--- src/rtl/regfile_wb_scheduler_pkg.sv ---
// Shared constants and requester ids for the register-file write-port scheduler.
package regfile_ctrl_pkg;
    localparam int DW   = 24;
    localparam int AW   = 4;
    localparam int NREG = 16;
    localparam int NREQ = 3;

    typedef enum logic [1:0] {
        REQ_ALU = 2'd0,
        REQ_MEM = 2'd1,
        REQ_MUL = 2'd2
    } req_id_t;
endpackage

--- src/rtl/regfile_wb_scheduler_if.sv ---
// Writeback request bus: per-requester valid/addr/data with a one-hot grant back.
interface regfile_wb_if #(
    parameter int NREQ = 3,
    parameter int AW   = 4,
    parameter int DW   = 24
) ();
    logic [NREQ-1:0]    wb_valid;
    logic [NREQ*AW-1:0] wb_addr;
    logic [NREQ*DW-1:0] wb_data;
    logic [NREQ-1:0]    wb_ready;

    modport master (output wb_valid, wb_addr, wb_data, input wb_ready);
    modport slave  (input wb_valid, wb_addr, wb_data, output wb_ready);
endinterface

--- src/rtl/regfile_wb_scheduler_rr_arbiter.sv ---
// Round-robin arbiter: search begins one past the last granted requester.
module rr_arbiter #(
    parameter int N = 3
) (
    input  logic         clk,
    input  logic         reset,
    input  logic [N-1:0] req,
    input  logic         accept,
    output logic [N-1:0] grant
);
    localparam int IW = (N > 1) ? $clog2(N) : 1;

    logic [IW-1:0] last_grant_q, last_grant_d;
    logic [IW-1:0] grant_idx;
    int            idx;

    always_comb begin
        grant     = '0;
        grant_idx = last_grant_q;
        idx       = 0;
        for (int k = 1; k <= N; k++) begin
            idx = (int'(last_grant_q) + k) % N;
            if (req[idx] && (grant == '0)) begin
                grant[idx] = 1'b1;
                grant_idx  = IW'(idx);
            end
        end
        last_grant_d = accept ? grant_idx : last_grant_q;
    end

    always_ff @(posedge clk) begin
        if (!reset) last_grant_q <= IW'(N - 1);
        else        last_grant_q <= last_grant_d;
    end
endmodule

--- src/rtl/regfile_wb_scheduler.sv ---
// Shares the register-file write port among writeback requesters and
// stalls decode issue on RAW/WAW hazards against outstanding writes.
module regfile_wb_scheduler #(
    parameter int NREQ = regfile_ctrl_pkg::NREQ,
    parameter int DW   = regfile_ctrl_pkg::DW,
    parameter int AW   = regfile_ctrl_pkg::AW,
    parameter int NREG = regfile_ctrl_pkg::NREG
) (
    input  logic            clk,
    input  logic            reset,
    input  logic            issue_valid,
    input  logic [AW-1:0]   issue_rd,
    input  logic [AW-1:0]   issue_rs1,
    input  logic [AW-1:0]   issue_rs2,
    input  logic [AW-1:0]   issue_rs3,
    input  logic [2:0]      issue_use,
    output logic            stall,
    regfile_wb_if.slave     wb,
    output logic            regwBoolean,
    output logic [AW-1:0]   rwselector,
    output logic [DW-1:0]   rwdata,
    output logic [NREG-1:0] pending
);
    import regfile_ctrl_pkg::*;

    logic [NREQ-1:0] grant;
    logic            accept;
    logic            issue_acc;
    logic            src_hit;
    logic [AW-1:0]   sel_addr;
    logic [DW-1:0]   sel_data;

    logic            wr_en_q,   wr_en_d;
    logic [AW-1:0]   wr_sel_q,  wr_sel_d;
    logic [DW-1:0]   wr_data_q, wr_data_d;
    logic [NREG-1:0] pending_q, pending_d;

    rr_arbiter #(.N(NREQ)) u_arb (
        .clk    (clk),
        .reset  (reset),
        .req    (wb.wb_valid),
        .accept (accept),
        .grant  (grant)
    );

    assign wb.wb_ready = reset ? grant : '0;
    assign accept      = |(wb.wb_valid & wb.wb_ready);

    always_comb begin
        sel_addr = '0;
        sel_data = '0;
        for (int i = 0; i < NREQ; i++) begin
            if (wb.wb_ready[i]) begin
                sel_addr = wb.wb_addr[i*AW +: AW];
                sel_data = wb.wb_data[i*DW +: DW];
            end
        end
    end

    // No bypass from the write port: hazards resolve only once pending clears.
    assign src_hit   = (issue_use[0] && pending_q[issue_rs1]) ||
                       (issue_use[1] && pending_q[issue_rs2]) ||
                       (issue_use[2] && pending_q[issue_rs3]);
    assign stall     = reset && issue_valid && (pending_q[issue_rd] || src_hit);
    assign issue_acc = issue_valid && !stall;

    always_comb begin
        wr_en_d   = accept;
        wr_sel_d  = accept ? sel_addr : wr_sel_q;
        wr_data_d = accept ? sel_data : wr_data_q;
        pending_d = pending_q;
        if (wr_en_q)   pending_d[wr_sel_q] = 1'b0;
        // Set after clear so a same-cycle issue to the written register wins.
        if (issue_acc) pending_d[issue_rd] = 1'b1;
    end

    always_ff @(posedge clk) begin
        if (!reset) begin
            wr_en_q   <= 1'b0;
            wr_sel_q  <= '0;
            wr_data_q <= '0;
            pending_q <= '0;
        end else begin
            wr_en_q   <= wr_en_d;
            wr_sel_q  <= wr_sel_d;
            wr_data_q <= wr_data_d;
            pending_q <= pending_d;
        end
    end

    assign regwBoolean = wr_en_q;
    assign rwselector  = wr_sel_q;
    assign rwdata      = wr_data_q;
    assign pending     = pending_q;
endmodule

--- src/flat_wrapper.sv ---
// flat-port wrapper written by rule: the top's interface ports become plain ports
module regfile_wb_scheduler_flat import regfile_ctrl_pkg::*;
#(
    parameter int NREQ = regfile_ctrl_pkg::NREQ,
    parameter int DW   = regfile_ctrl_pkg::DW,
    parameter int AW   = regfile_ctrl_pkg::AW,
    parameter int NREG = regfile_ctrl_pkg::NREG
)
  (clk, reset, issue_valid, issue_rd, issue_rs1, issue_rs2, issue_rs3, issue_use, stall, regwBoolean, rwselector, rwdata, pending, wb_wb_valid, wb_wb_addr, wb_wb_data, wb_wb_ready);
  regfile_wb_if #(.NREQ(NREQ), .AW(AW), .DW(DW)) wb_i ();
  input  logic clk;
  input  logic reset;
  input  logic issue_valid;
  input  logic [AW-1:0] issue_rd;
  input  logic [AW-1:0] issue_rs1;
  input  logic [AW-1:0] issue_rs2;
  input  logic [AW-1:0] issue_rs3;
  input  logic [2:0] issue_use;
  output logic stall;
  output logic regwBoolean;
  output logic [AW-1:0] rwselector;
  output logic [DW-1:0] rwdata;
  output logic [NREG-1:0] pending;
  input wire logic [$bits(wb_i.wb_valid)-1:0] wb_wb_valid;
  input wire logic [$bits(wb_i.wb_addr)-1:0] wb_wb_addr;
  input wire logic [$bits(wb_i.wb_data)-1:0] wb_wb_data;
  output wire logic [$bits(wb_i.wb_ready)-1:0] wb_wb_ready;
  assign wb_i.wb_valid = wb_wb_valid;
  assign wb_i.wb_addr = wb_wb_addr;
  assign wb_i.wb_data = wb_wb_data;
  assign wb_wb_ready = wb_i.wb_ready;
  regfile_wb_scheduler #(.NREQ(NREQ), .DW(DW), .AW(AW), .NREG(NREG)) u_core (.clk(clk), .reset(reset), .issue_valid(issue_valid), .issue_rd(issue_rd), .issue_rs1(issue_rs1), .issue_rs2(issue_rs2), .issue_rs3(issue_rs3), .issue_use(issue_use), .stall(stall), .wb(wb_i), .regwBoolean(regwBoolean), .rwselector(rwselector), .rwdata(rwdata), .pending(pending));
endmodule
--- config.mk ---
export PLATFORM = asap7
export DESIGN_NAME = regfile_wb_scheduler_flat
export DESIGN_NICKNAME = d
export VERILOG_FILES = /design/src/rtl/regfile_wb_scheduler_pkg.sv /design/src/rtl/regfile_wb_scheduler_if.sv /design/src/rtl/regfile_wb_scheduler_rr_arbiter.sv /design/src/rtl/regfile_wb_scheduler.sv /design/src/flat_wrapper.sv
export SDC_FILE = /design/constraint.sdc
export NUM_CORES = 1
export LEC_CHECK = 0
export BUFFER_PORTS_ARGS = -buffer_cell BUFx2_ASAP7_75t_R
export CORE_UTILIZATION = 40
export CORNER = BC
export CTS_CLUSTER_SIZE = 10
export DETAILED_ROUTE_END_ITERATION = 10
export PLACE_DENSITY = 0.69
export SYNTH_ARGS = -nofsm -noshare
export SYNTH_HDL_FRONTEND = slang
export SYNTH_SLANG_ARGS = --single-unit
--- constraint.sdc ---
# times in ps, capacitances in fF
create_clock -name clk -period 655 [get_ports clk]
set_input_delay 32.75 -clock clk [delete_from_list [all_inputs] [get_ports clk]]
set_output_delay 32.75 -clock clk [all_outputs]
set_load 2 [all_outputs]
Word-level counts from Yosys, hierarchy flattened
Cells that the tools add are included.
{ "classes": {"add_sub_neg": 3, "multipliers": 0, "n_div": 3, "magnitude_cmp": 13, "eq_ne": 0, "shifts": 0, "mux": 42, "n_bitwise": 6, "reduce_logical": 22} }
{ "ops": {"columns": ["cell", "n"], "rows": [
  ["$ge A32 B1 Y1 const B", 3],
  ["$lt A32 B4 Y1 const B", 3],
  ["$mod A32 B3 Y32 const B", 3],
  ["$mux W24", 3],
  ["$mux W16", 2],
  ["$lt A4 B5 Y1 const B", 5],
  ["$and A16 B16 Y16", 1],
  ["$bmux W1 S4", 4],
  ["$not A16 Y16", 1],
  ["$or A16 B16 Y16", 1],
  ["$mux W1", 15],
  ["$logic_and A1 B1 Y1", 13],
  ["$mux W3", 4],
  ["$mux W4", 3],
  ["$demux W1 S4", 2],
  ["$ge A4 B1 Y1 const B", 2],
  ["$add A2 B2 Y3 const B", 2],
  ["$bmux W1 S2", 3],
  ["$demux W1 S2", 3],
  ["$logic_not A3 Y1", 2],
  ["$mux W2", 3],
  ["$or A3 B3 Y3", 2],
  ["$add A2 B1 Y3 const B", 1],
  ["$and A3 B3 Y3", 1],
  ["other kinds (5)", 7]
]} }
{ "totals": {"reg_bits": 47, "latch_bits": 0, "mem_bits_rw": 0, "rom_bits": 0, "input_bits": 109, "out_inout_bits": 49, "wordCells": 94, "n_memories": 0} }

Depth between registers and ports, before layout
Gate-level depths: netlist (run 1).
{ "logic_depth": {"word_depth": 17, "depth_mapped": 11, "depth_no_buf": 7} }

Modules after synthesis
Synthesis (run 1) repeated with hierarchy kept, for this count alone.
{ "hier_totals": {"hier_cells": 428, "hier_area_um2": 51.132} }
{ "by_module_without_submodules": {"columns": ["mod", "instances", "cells_per_inst", "area_per_inst_um2", "seq_area_each_um2"], "rows": [
  ["regfile_wb_scheduler", 1, 405, 48.624, 13.122],
  ["rr_arbiter", 1, 23, 2.508, 0.583]
]} }

Worst setup path before layout (run 1)
OpenSTA, ideal clock, no wires.
{ "synth_timing": {"path_kind": "input to output", "startpoint": "input port issue_rs1[0]", "endpoint": "output port stall", "arrival_time_ps": 204.8, "required_time_ps": 622.2, "slack_ps": 417.5, "cell_stages": 11, "n_path_buf": 4, "cell_sequence": "BUFx6f BUFx12f NAND2x1 OA21x2 OA22x2 AND5x1 OR3x1 AOI211x1 BUFx6f BUFx12f NOR2x1"} }
{ "synth_via": {"elab_chain_len": 7} }
{ "synth_rtl": {"columns": ["element", "line_no", "source"], "rows": [
  ["start, declared", "flat_wrapper.sv:15", "input logic [AW-1:0] issue_rs1;"],
  ["$bmux W1 S4", "regfile_wb_scheduler.sv:61", "assign src_hit = (issue_use[0] && pending_q[issue_rs1]) ||"],
  ["$mux W1 (implied by the code)", "regfile_wb_scheduler.sv:61", null],
  ["$logic_and A1 B1 Y1", "regfile_wb_scheduler.sv:61", null],
  ["$logic_or A1 B1 Y1", "regfile_wb_scheduler.sv:61", null],
  ["$logic_or A1 B1 Y1", "regfile_wb_scheduler.sv:62", "(issue_use[1] && pending_q[issue_rs2]) ||"],
  ["$logic_or A1 B1 Y1", "regfile_wb_scheduler.sv:64", "assign stall = reset && issue_valid && (pending_q[issue_rd] || src_hit);"],
  ["$logic_and A1 B1 Y1", "regfile_wb_scheduler.sv:64", null],
  ["end, declared", "flat_wrapper.sv:19", "output logic stall;"]
]} }
No other way between the ends. The select of a mux whose other input is x is not followed.

Worst setup path after layout (run 1)
{ "layout_timing": {"startpoint": "register u_core.pending_q[14] (netlist: u_core.pending[14])", "endpoint": "output port stall"} }
{ "layout_via": {"elab_chain_len": 7, "elab_cells_between_ends": 15, "classes_between": "mux (8); reduce/logical (7)"} }
{ "layout_rtl": {"columns": ["element", "line_no", "source"], "rows": [
  ["start, declared", "regfile_wb_scheduler.sv:36", "logic [NREG-1:0] pending_q, pending_d;"],
  ["start signal, assigned", "regfile_wb_scheduler.sv:87", "pending_q <= pending_d;"],
  ["$bmux W1 S4 (on tied branches)", "regfile_wb_scheduler.sv:61, regfile_wb_scheduler.sv:62", null],
  ["$mux W1 (on tied branches)", "regfile_wb_scheduler.sv:61, regfile_wb_scheduler.sv:62", null],
  ["$logic_and A1 B1 Y1 (on tied branches)", "regfile_wb_scheduler.sv:61, regfile_wb_scheduler.sv:62", null],
  ["$logic_or A1 B1 Y1", "regfile_wb_scheduler.sv:61", null],
  ["$logic_or A1 B1 Y1", "regfile_wb_scheduler.sv:62", null],
  ["$logic_or A1 B1 Y1 *", "regfile_wb_scheduler.sv:64", null],
  ["$logic_and A1 B1 Y1 *", "regfile_wb_scheduler.sv:64", null]
]} }
Mark *: on every way between the ends. The rest lies on a longest branch, timed or not. The select of a mux whose other input is x is not followed.

==> parameters.txt, run 1 <==
Parameter                              Value

Setup path
  Library cell contributing the largest single delay on the critical path    AOI211x1_ASAP7_75t_R
  Critical path data arrival time    about 350 ps
  Critical path type    flip-flop to output pin
  Maximum fanout encountered on the critical timing path    17
  Required time of the critical path    622 ps
  Cell Chain, Critical Path    INVx1 > OA21x2 > OA222x2 > AND4x1 > OR3x1 > AOI211x1 > NOR2x1 > BUFx2
  Slowest Stage Delay on Critical Path    approximately 100 ps
  Worst setup EP type    output pin
  Type of element launching the critical path    flip-flop

Detailed routing
  Detailed-route vias per instance    around 7
  Initial drt markers    73
  Post-detailed-routing wire length    ~1.2 mm
  Count of antenna-violating nets left after detailed routing    0
  Top layer reached by signal wires    M5
  Wirelength per Cell    2.05 µm
  First-pass detailed-route iteration total    4
  Sum of routed wire segments on M2    about 440 µm
  Amount of wire on M4 after detailed routing    ~170 µm
  Number of vias after detailed routing    between 4000 and 5000
  M3 routed wirelength    between 500 and 600 µm
  DR DRC count    0

Pwr
  Portion of total power attributed to the clock network    around a quarter
  Sequential share of power    a little over two fifths
  Fraction of power spent switching nets    between 30% and 40%
  Pwr dens    just over 5000 mW/mm²
  Worst ir drop on vdd    approximately 1.7 mV
  Net switching power of the design    0.0949 mW
  Leakage component of the power    37.1 nW
  Share of power burned in combinational logic    between 30% and 40%
  Internal Power    0.214 mW

Clocking
  Cts bufs inserted    5
  Maximum root-to-sink buffer count    2
  Count of H-tree levels built during CTS    2
  Cells resized by post-CTS repair    0
  Number of hold-repair buffers added at the cts stage    0
  Clock transition time at the flip-flop clock pins of the worst setup and hold paths    between 20 and 25 ps
  Post-CTS setup repair buffer count    0
  Number of sinks on the clock net    47
  Clk Latency, worst-skew pair    between 40 and 50 ps
  Master cell of the clock root buffer    BUFx4_ASAP7_75t_R
  TritonCTS clock tree    built

Run
  Max-cap viol count    0

Synthesis
  Post-Syn Instances    between 300 and 400
  Yosys Warn Count    1
  Area share of the leading cell type in the synthesized netlist    about 28%
  Synth area leader    DFFHQNx1_ASAP7_75t_R
  Sequential area share after synthesis    28.3%
  Unique masters post-synth    28
  Most used standard cell by instance count after synthesis    INVx1_ASAP7_75t_R
  Cell types with the highest counts after synthesis    62 x INVx1_ASAP7_75t_R, 47 x DFFHQNx1_ASAP7_75t_R, 39 x NAND2x1_ASAP7_75t_R
  Share of async-settable or async-resettable flops after synthesis    0%
  Most frequently used flop master after synthesis    DFFHQNx1_ASAP7_75t_R
  Post-Syn Nets    slightly below 500
  Synthesized area per cell    between 0.1 and 0.15 µm²
  Cells taking the most area after synthesis    DFFHQNx1_ASAP7_75t_R 28%, AO222x2_ASAP7_75t_R 10%, OA211x2_ASAP7_75t_R 8.2%, OA21x2_ASAP7_75t_R 8.0%, AO31x2_ASAP7_75t_R 7.7%
  Area of the mapped netlist    slightly below 50 µm²
  Number of register bits inferred by synthesis    47

Die
  Initial core utilization    around 41%
  Standard-cell rows    40
  DIE AREA    169 µm²
  Chip width    approximately 13 µm
  Total I/O pin count    158
  Die boundary height    approximately 13 µm
  Core ar.    around 120 µm²

Placement
  Routability-driven placement congestion ratio    0.555
  HPWL after detailed placement    roughly 990 µm
  Count of input and output buffers    between 150 and 200

Timing
  Count of pins over their slew limit    0
  Final-report hold violation count    0
  Worst slew margin relative to its limit    26.2%
  Endpoints failing setup    0
  Final TNS setup    0 ps
  Worst Skew    around 3.4 ps
  Tmin final    roughly 380 ps
  Achievable clock frequency    around 2600 MHz
  Final Cycle Share    approximately 58%
  RSZ-0062 raised after global routing    false
  Pin slew with the least headroom to its limit    about 240 ps

Cells and area
  Utilization after layout    50.7%
  Antenna cell count    0
  Post-layout nets    630
  Synth-to-layout area growth    23.9%
  Fraction of final layout cells with drive strength greater than 1    a little under three fifths

GRT
  Global-route congestion overflow total    0
  Vias in the first global route    4156
  Total track usage    between 8 and 9%
  Wire length of the first global-routing pass    1.93 mm
  Maximum number of pins on one net before global-route repair    57

Run status
  Result of the run    finished, final reports clean

Hold path
  Worst hold-check path type    primary input to flip-flop
[metal layers]
layer  vias up  global-route usage [%]
M1        1674                       -
M2        2160                    19.0
M3         327                    17.1
M4          80                    4.59
M5           0                    2.62
M6           0                       0
M7           -                       0
[critical path, delay by kind of cell, from the launching register on]
family | cells | cell delay [ps]
AO/OA/AOI/OAI | 3 | 146
buffers and inverters | 2 | 41
AND/OR/NAND/NOR | 3 | 61
flip-flops | 1 | 52
[cells in the final DEF, fill, tap and decap left out, types with 3 or more instances in the layout]
cell	synthesis	layout
AND3x1_ASAP7_75t_R	16	16
AND4x1_ASAP7_75t_R	4	4
AND5x1_ASAP7_75t_R	3	3
AO222x2_ASAP7_75t_R	28	28
AO31x2_ASAP7_75t_R	16	16
BUFx2_ASAP7_75t_R	17	157
BUFx4_ASAP7_75t_R	0	5
DFFHQNx1_ASAP7_75t_R	47	47
INVx1_ASAP7_75t_R	62	62
NAND2x1_ASAP7_75t_R	39	39
NOR2x1_ASAP7_75t_R	30	30
OA211x2_ASAP7_75t_R	34	34
OA21x2_ASAP7_75t_R	38	38
OR3x1_ASAP7_75t_R	15	15
OR4x1_ASAP7_75t_R	11	11
[stage by stage]
stage / hold WS (ps) / instances / instance area [µm²] / setup WS (ps) / total power, mW
finish: 18.1 / 602 / 60.0 / 277 / 0.309
global route: 17.8 / 602 / 60.0 / 265 / 0.317
CTS: 18.5 / 602 / 60.0 / 273 / 0.310
detailed placement: 52.7 / 594 / 58.9 / 282 / 0.232
global placement: 53.1 / 594 / 58.9 / 289 / 0.231
floorplan: 51.0 / 387 / 48.5 / 417 / 0.207
[layout make-up]
type	instances	area, µm²
multi-input combinational	247	28.6
fill	638	58.3
tap	80	2.33
clock inverter	1	0.102
clock buffer	7	1.06
inverter	63	2.77
timing repair buffer	157	11.4
sequential	47	13.7
[power groups by stage]
stage                     clock (mW)  combinational [mW]  sequential [mW]
after floorplan                    0              0.0760            0.131
after global placement             0              0.0976            0.133
after detailed placement           0              0.0986            0.133
after CTS                     0.0823              0.0987            0.129
after global routing          0.0851               0.103            0.129
final                         0.0819              0.0984            0.129
[path summary, 6_finish.rpt]
path / start / endpoint / slack, ps / depth (start not counted)
worst max register to register: u_core.u_arb.last_grant_q[1] / u_core.rwdata[7] / 300 / 7
worst min-delay path: wb_wb_data[22] / u_core.rwdata[22] / 18 / 3
worst max-delay path: u_core.pending[14] / stall / 277 / 8
worst min register to register: u_core.rwdata[1] / u_core.rwdata[1] / 53 / 2
[logic make-up (layout without fill, tap and decap cells)]
family	Yosys count	after routing	share of synthesized area [%]
AOI/OAI and AO/OA	124	124	36.2
buffers and inverters	93	228	12.7
DFF	47	47	28.3
and+or+nand+nor	123	123	22.9
[state kept, by name (all words and copies together), names as in the netlist]
name	cells
u_core.regwBoolean	1
u_core.u_arb.last_grant_q	2
u_core.rwselector	4
u_core.pending	16
u_core.rwdata	24
(Power assumes the default switching activity.)
==> inputs of run 2 (changes only) <==
==> constraint.sdc (replaced) <==
# times in ps, capacitances in fF
create_clock -name clk -period 380 [get_ports clk]
set_input_delay 19 -clock clk [delete_from_list [all_inputs] [get_ports clk]]
set_output_delay 19 -clock clk [all_outputs]
set_load 2 [all_outputs]
==> parameters.txt, run 2 (synthesis results as in run 1) <==
Parameter                              Value

Setup path
  Type of element launching the critical path    flip-flop
  Critical path data arrival time    roughly 270 ps
  Crit Reg-Reg Endpoint    u_core.pending[8]
  Cell Chain, Critical Path    INVx1 > OA21x2 > OA222x2 > AND4x1 > OR3x1 > AOI211x1 > BUFx3 > NOR2x1 > BUFx2
  Slowest Stage Delay on Critical Path    roughly 53 ps
  Start of the worst register-to-register path    u_core.pending[11]
  Required time of the critical path    ~360 ps
  Logic depth of the worst path, buffers included    9
  Capturing instance or port of the critical path    stall
  Library cell contributing the largest single delay on the critical path    DFFHQNx1_ASAP7_75t_R
  Cell family with most CP delay    buffers and inverters
  CP Launch Point    u_core.pending[14]
  Maximum fanout encountered on the critical timing path    17
  Critical path buffers and inverters    3
  Worst setup slack for register-to-register paths    146 ps
  Critical path type    flip-flop to output pin
  Length in cells of the worst reg-to-reg path    8
  Worst setup EP type    output pin

Detailed routing
  Amount of wire on M4 after detailed routing    169 µm
  Initial drt markers    125
  Post-detailed-routing wire length    1.24 mm
  Sum of routed wire segments on M2    around 440 µm
  Detailed-route vias per instance    slightly above 7
  Number of vias after detailed routing    about 4300
  First-pass detailed-route iteration total    4
  Top layer reached by signal wires    M5
  Wirelength per Cell    2.05 µm
  M3 routed wirelength    around 570 µm
  Count of antenna-violating nets left after detailed routing    0
  DR DRC count    0

Clocking
  Master cell of the clock root buffer    BUFx4_ASAP7_75t_R
  Cells resized by post-CTS repair    0
  Count of H-tree levels built during CTS    2
  Number of hold-repair buffers added at the cts stage    0
  Maximum root-to-sink buffer count    2
  Clk Latency, worst-skew pair    around 43 ps
  Post-CTS setup repair buffer count    0
  Number of sinks on the clock net    47
  Cts bufs inserted    5
  TritonCTS clock tree    built
  Clock transition time at the flip-flop clock pins of the worst setup and hold paths    ~19 ps

Die
  Chip width    13.0 µm
  Total I/O pin count    between 150 and 200
  Standard-cell rows    40
  Core ar.    approximately 120 µm²
  DIE AREA    about 170 µm²
  Die boundary height    around 13 µm
  Initial core utilization    40.9%

Timing
  RSZ-0062 raised after global routing    false
  Count of pins over their slew limit    0
  Worst Skew    approximately 2.4 ps
  Final Cycle Share    76.1%
  Final-report hold violation count    0
  Endpoints failing setup    0
  Achievable clock frequency    roughly 3500 MHz
  Worst slew margin relative to its limit    between 70% and 80%
  Smallest hold slack    around 6.5 ps
  Slack of the critical path    around 91 ps
  Pin slew with the least headroom to its limit    between 80 and 90 ps
  Final TNS setup    0 ps
  Tmin final    slightly below 300 ps

Pwr
  Worst ir drop on vdd    between 3 and 4 mV
  Leakage component of the power    between 30 and 40 nW
  Sequential share of power    between 40% and 50%
  Share of power burned in combinational logic    roughly a third
  Portion of total power attributed to the clock network    between 20% and 30%
  Net switching power of the design    around 0.16 mW
  Fraction of power spent switching nets    just over 30%
  Pwr dens    between 8000 and 9000 mW/mm²
  Final Total Pwr    between 0.5 and 0.6 mW
  Internal Power    ~0.35 mW

Cells and area
  Number of flip-flops in the largest register    24
  Post-layout nets    around 640
  Post-route standard cell area excluding fillers    around 60 µm²
  Synth-to-layout area growth    24.3%
  Fraction of final layout cells with drive strength greater than 1    roughly 56%
  Utilization after layout    around 51%
  Leading cell types in the layout, fill and taps excluded    157 x BUFx2_ASAP7_75t_R, 62 x INVx1_ASAP7_75t_R, 47 x DFFHQNx1_ASAP7_75t_R
  Final Instance Count excl. Fillers    a little over 600
  Antenna cell count    0
  Leading cell type in the layout, fill and taps excluded    BUFx2_ASAP7_75t_R

Placement
  Number of placed instances, taps included    600
  Routability-driven placement congestion ratio    ~0.56
  Post-place instance area    about 59 µm²
  HPWL after detailed placement    1.00 mm
  Count of input and output buffers    between 150 and 200
  Place WS    approximately 140 ps

GRT
  Total track usage    approximately 9%
  Maximum number of pins on one net before global-route repair    31
  Global-route congestion overflow total    0
  Wire length of the first global-routing pass    ~1.9 mm
  Vias in the first global route    4168

Hold path
  Hold wc startpoint    wb_wb_data[16]
  Worst hold-check path type    primary input to flip-flop

Run
  Max-cap viol count    0

Run status
  Result of the run    finished, final reports clean
[run 2: changes by cell type in the layout (fill, tap and decap cells not counted)]
cell	change
BUFx12_ASAP7_75t_R	+1
INVx5_ASAP7_75t_R	-1
BUFx24_ASAP7_75t_R	-1
BUFx3_ASAP7_75t_R	+6
[run 2: power groups by stage]
stage / Clock (mW) / Combinational, mW / Sequential (mW)
after floorplan: 0 / 0.131 / 0.226
after global placement: 0 / 0.169 / 0.229
after detailed placement: 0 / 0.170 / 0.229
after CTS: 0.115 / 0.170 / 0.222
after global routing: 0.120 / 0.177 / 0.223
final: 0.114 / 0.170 / 0.222
[run 2: final cells by class]
class,instances,area (µm²)
Inverter,63,2.77
Multi-Input combinational cell,247,28.6
Fill cell,649,58.1
Timing Repair Buffer,163,12.0
Clock buffer,7,0.860
Tap cell,80,2.33
Sequential cell,47,13.7
[run 2: how the worst min path moves through the flow]
stage                     depth (start not counted)  slack, ps                           end
after floorplan                                   3         40  u_core.u_arb.last_grant_q[0]
after CTS                                         3          6             u_core.rwdata[16]
after detailed placement                          2         52             u_core.rwdata[16]
final                                             3          6             u_core.rwdata[16]
after global placement                            2         53              u_core.rwdata[3]
after global routing                              3          5              u_core.rwdata[5]
[run 2: layer usage]
metal / GRT usage (%) / vias up
M3: 17.1 / 330
M1: - / 1685
M4: 4.50 / 85
M5: 2.55 / 0
M6: 0 / 0
M7: 0 / -
M2: 18.7 / 2219
[run 2: tightest hold or removal path: cells and delay by family]
family | cells | cell delay [ps]
AO/OA/AOI/OAI | 2 | 33
buffers and inverters | 1 | 10
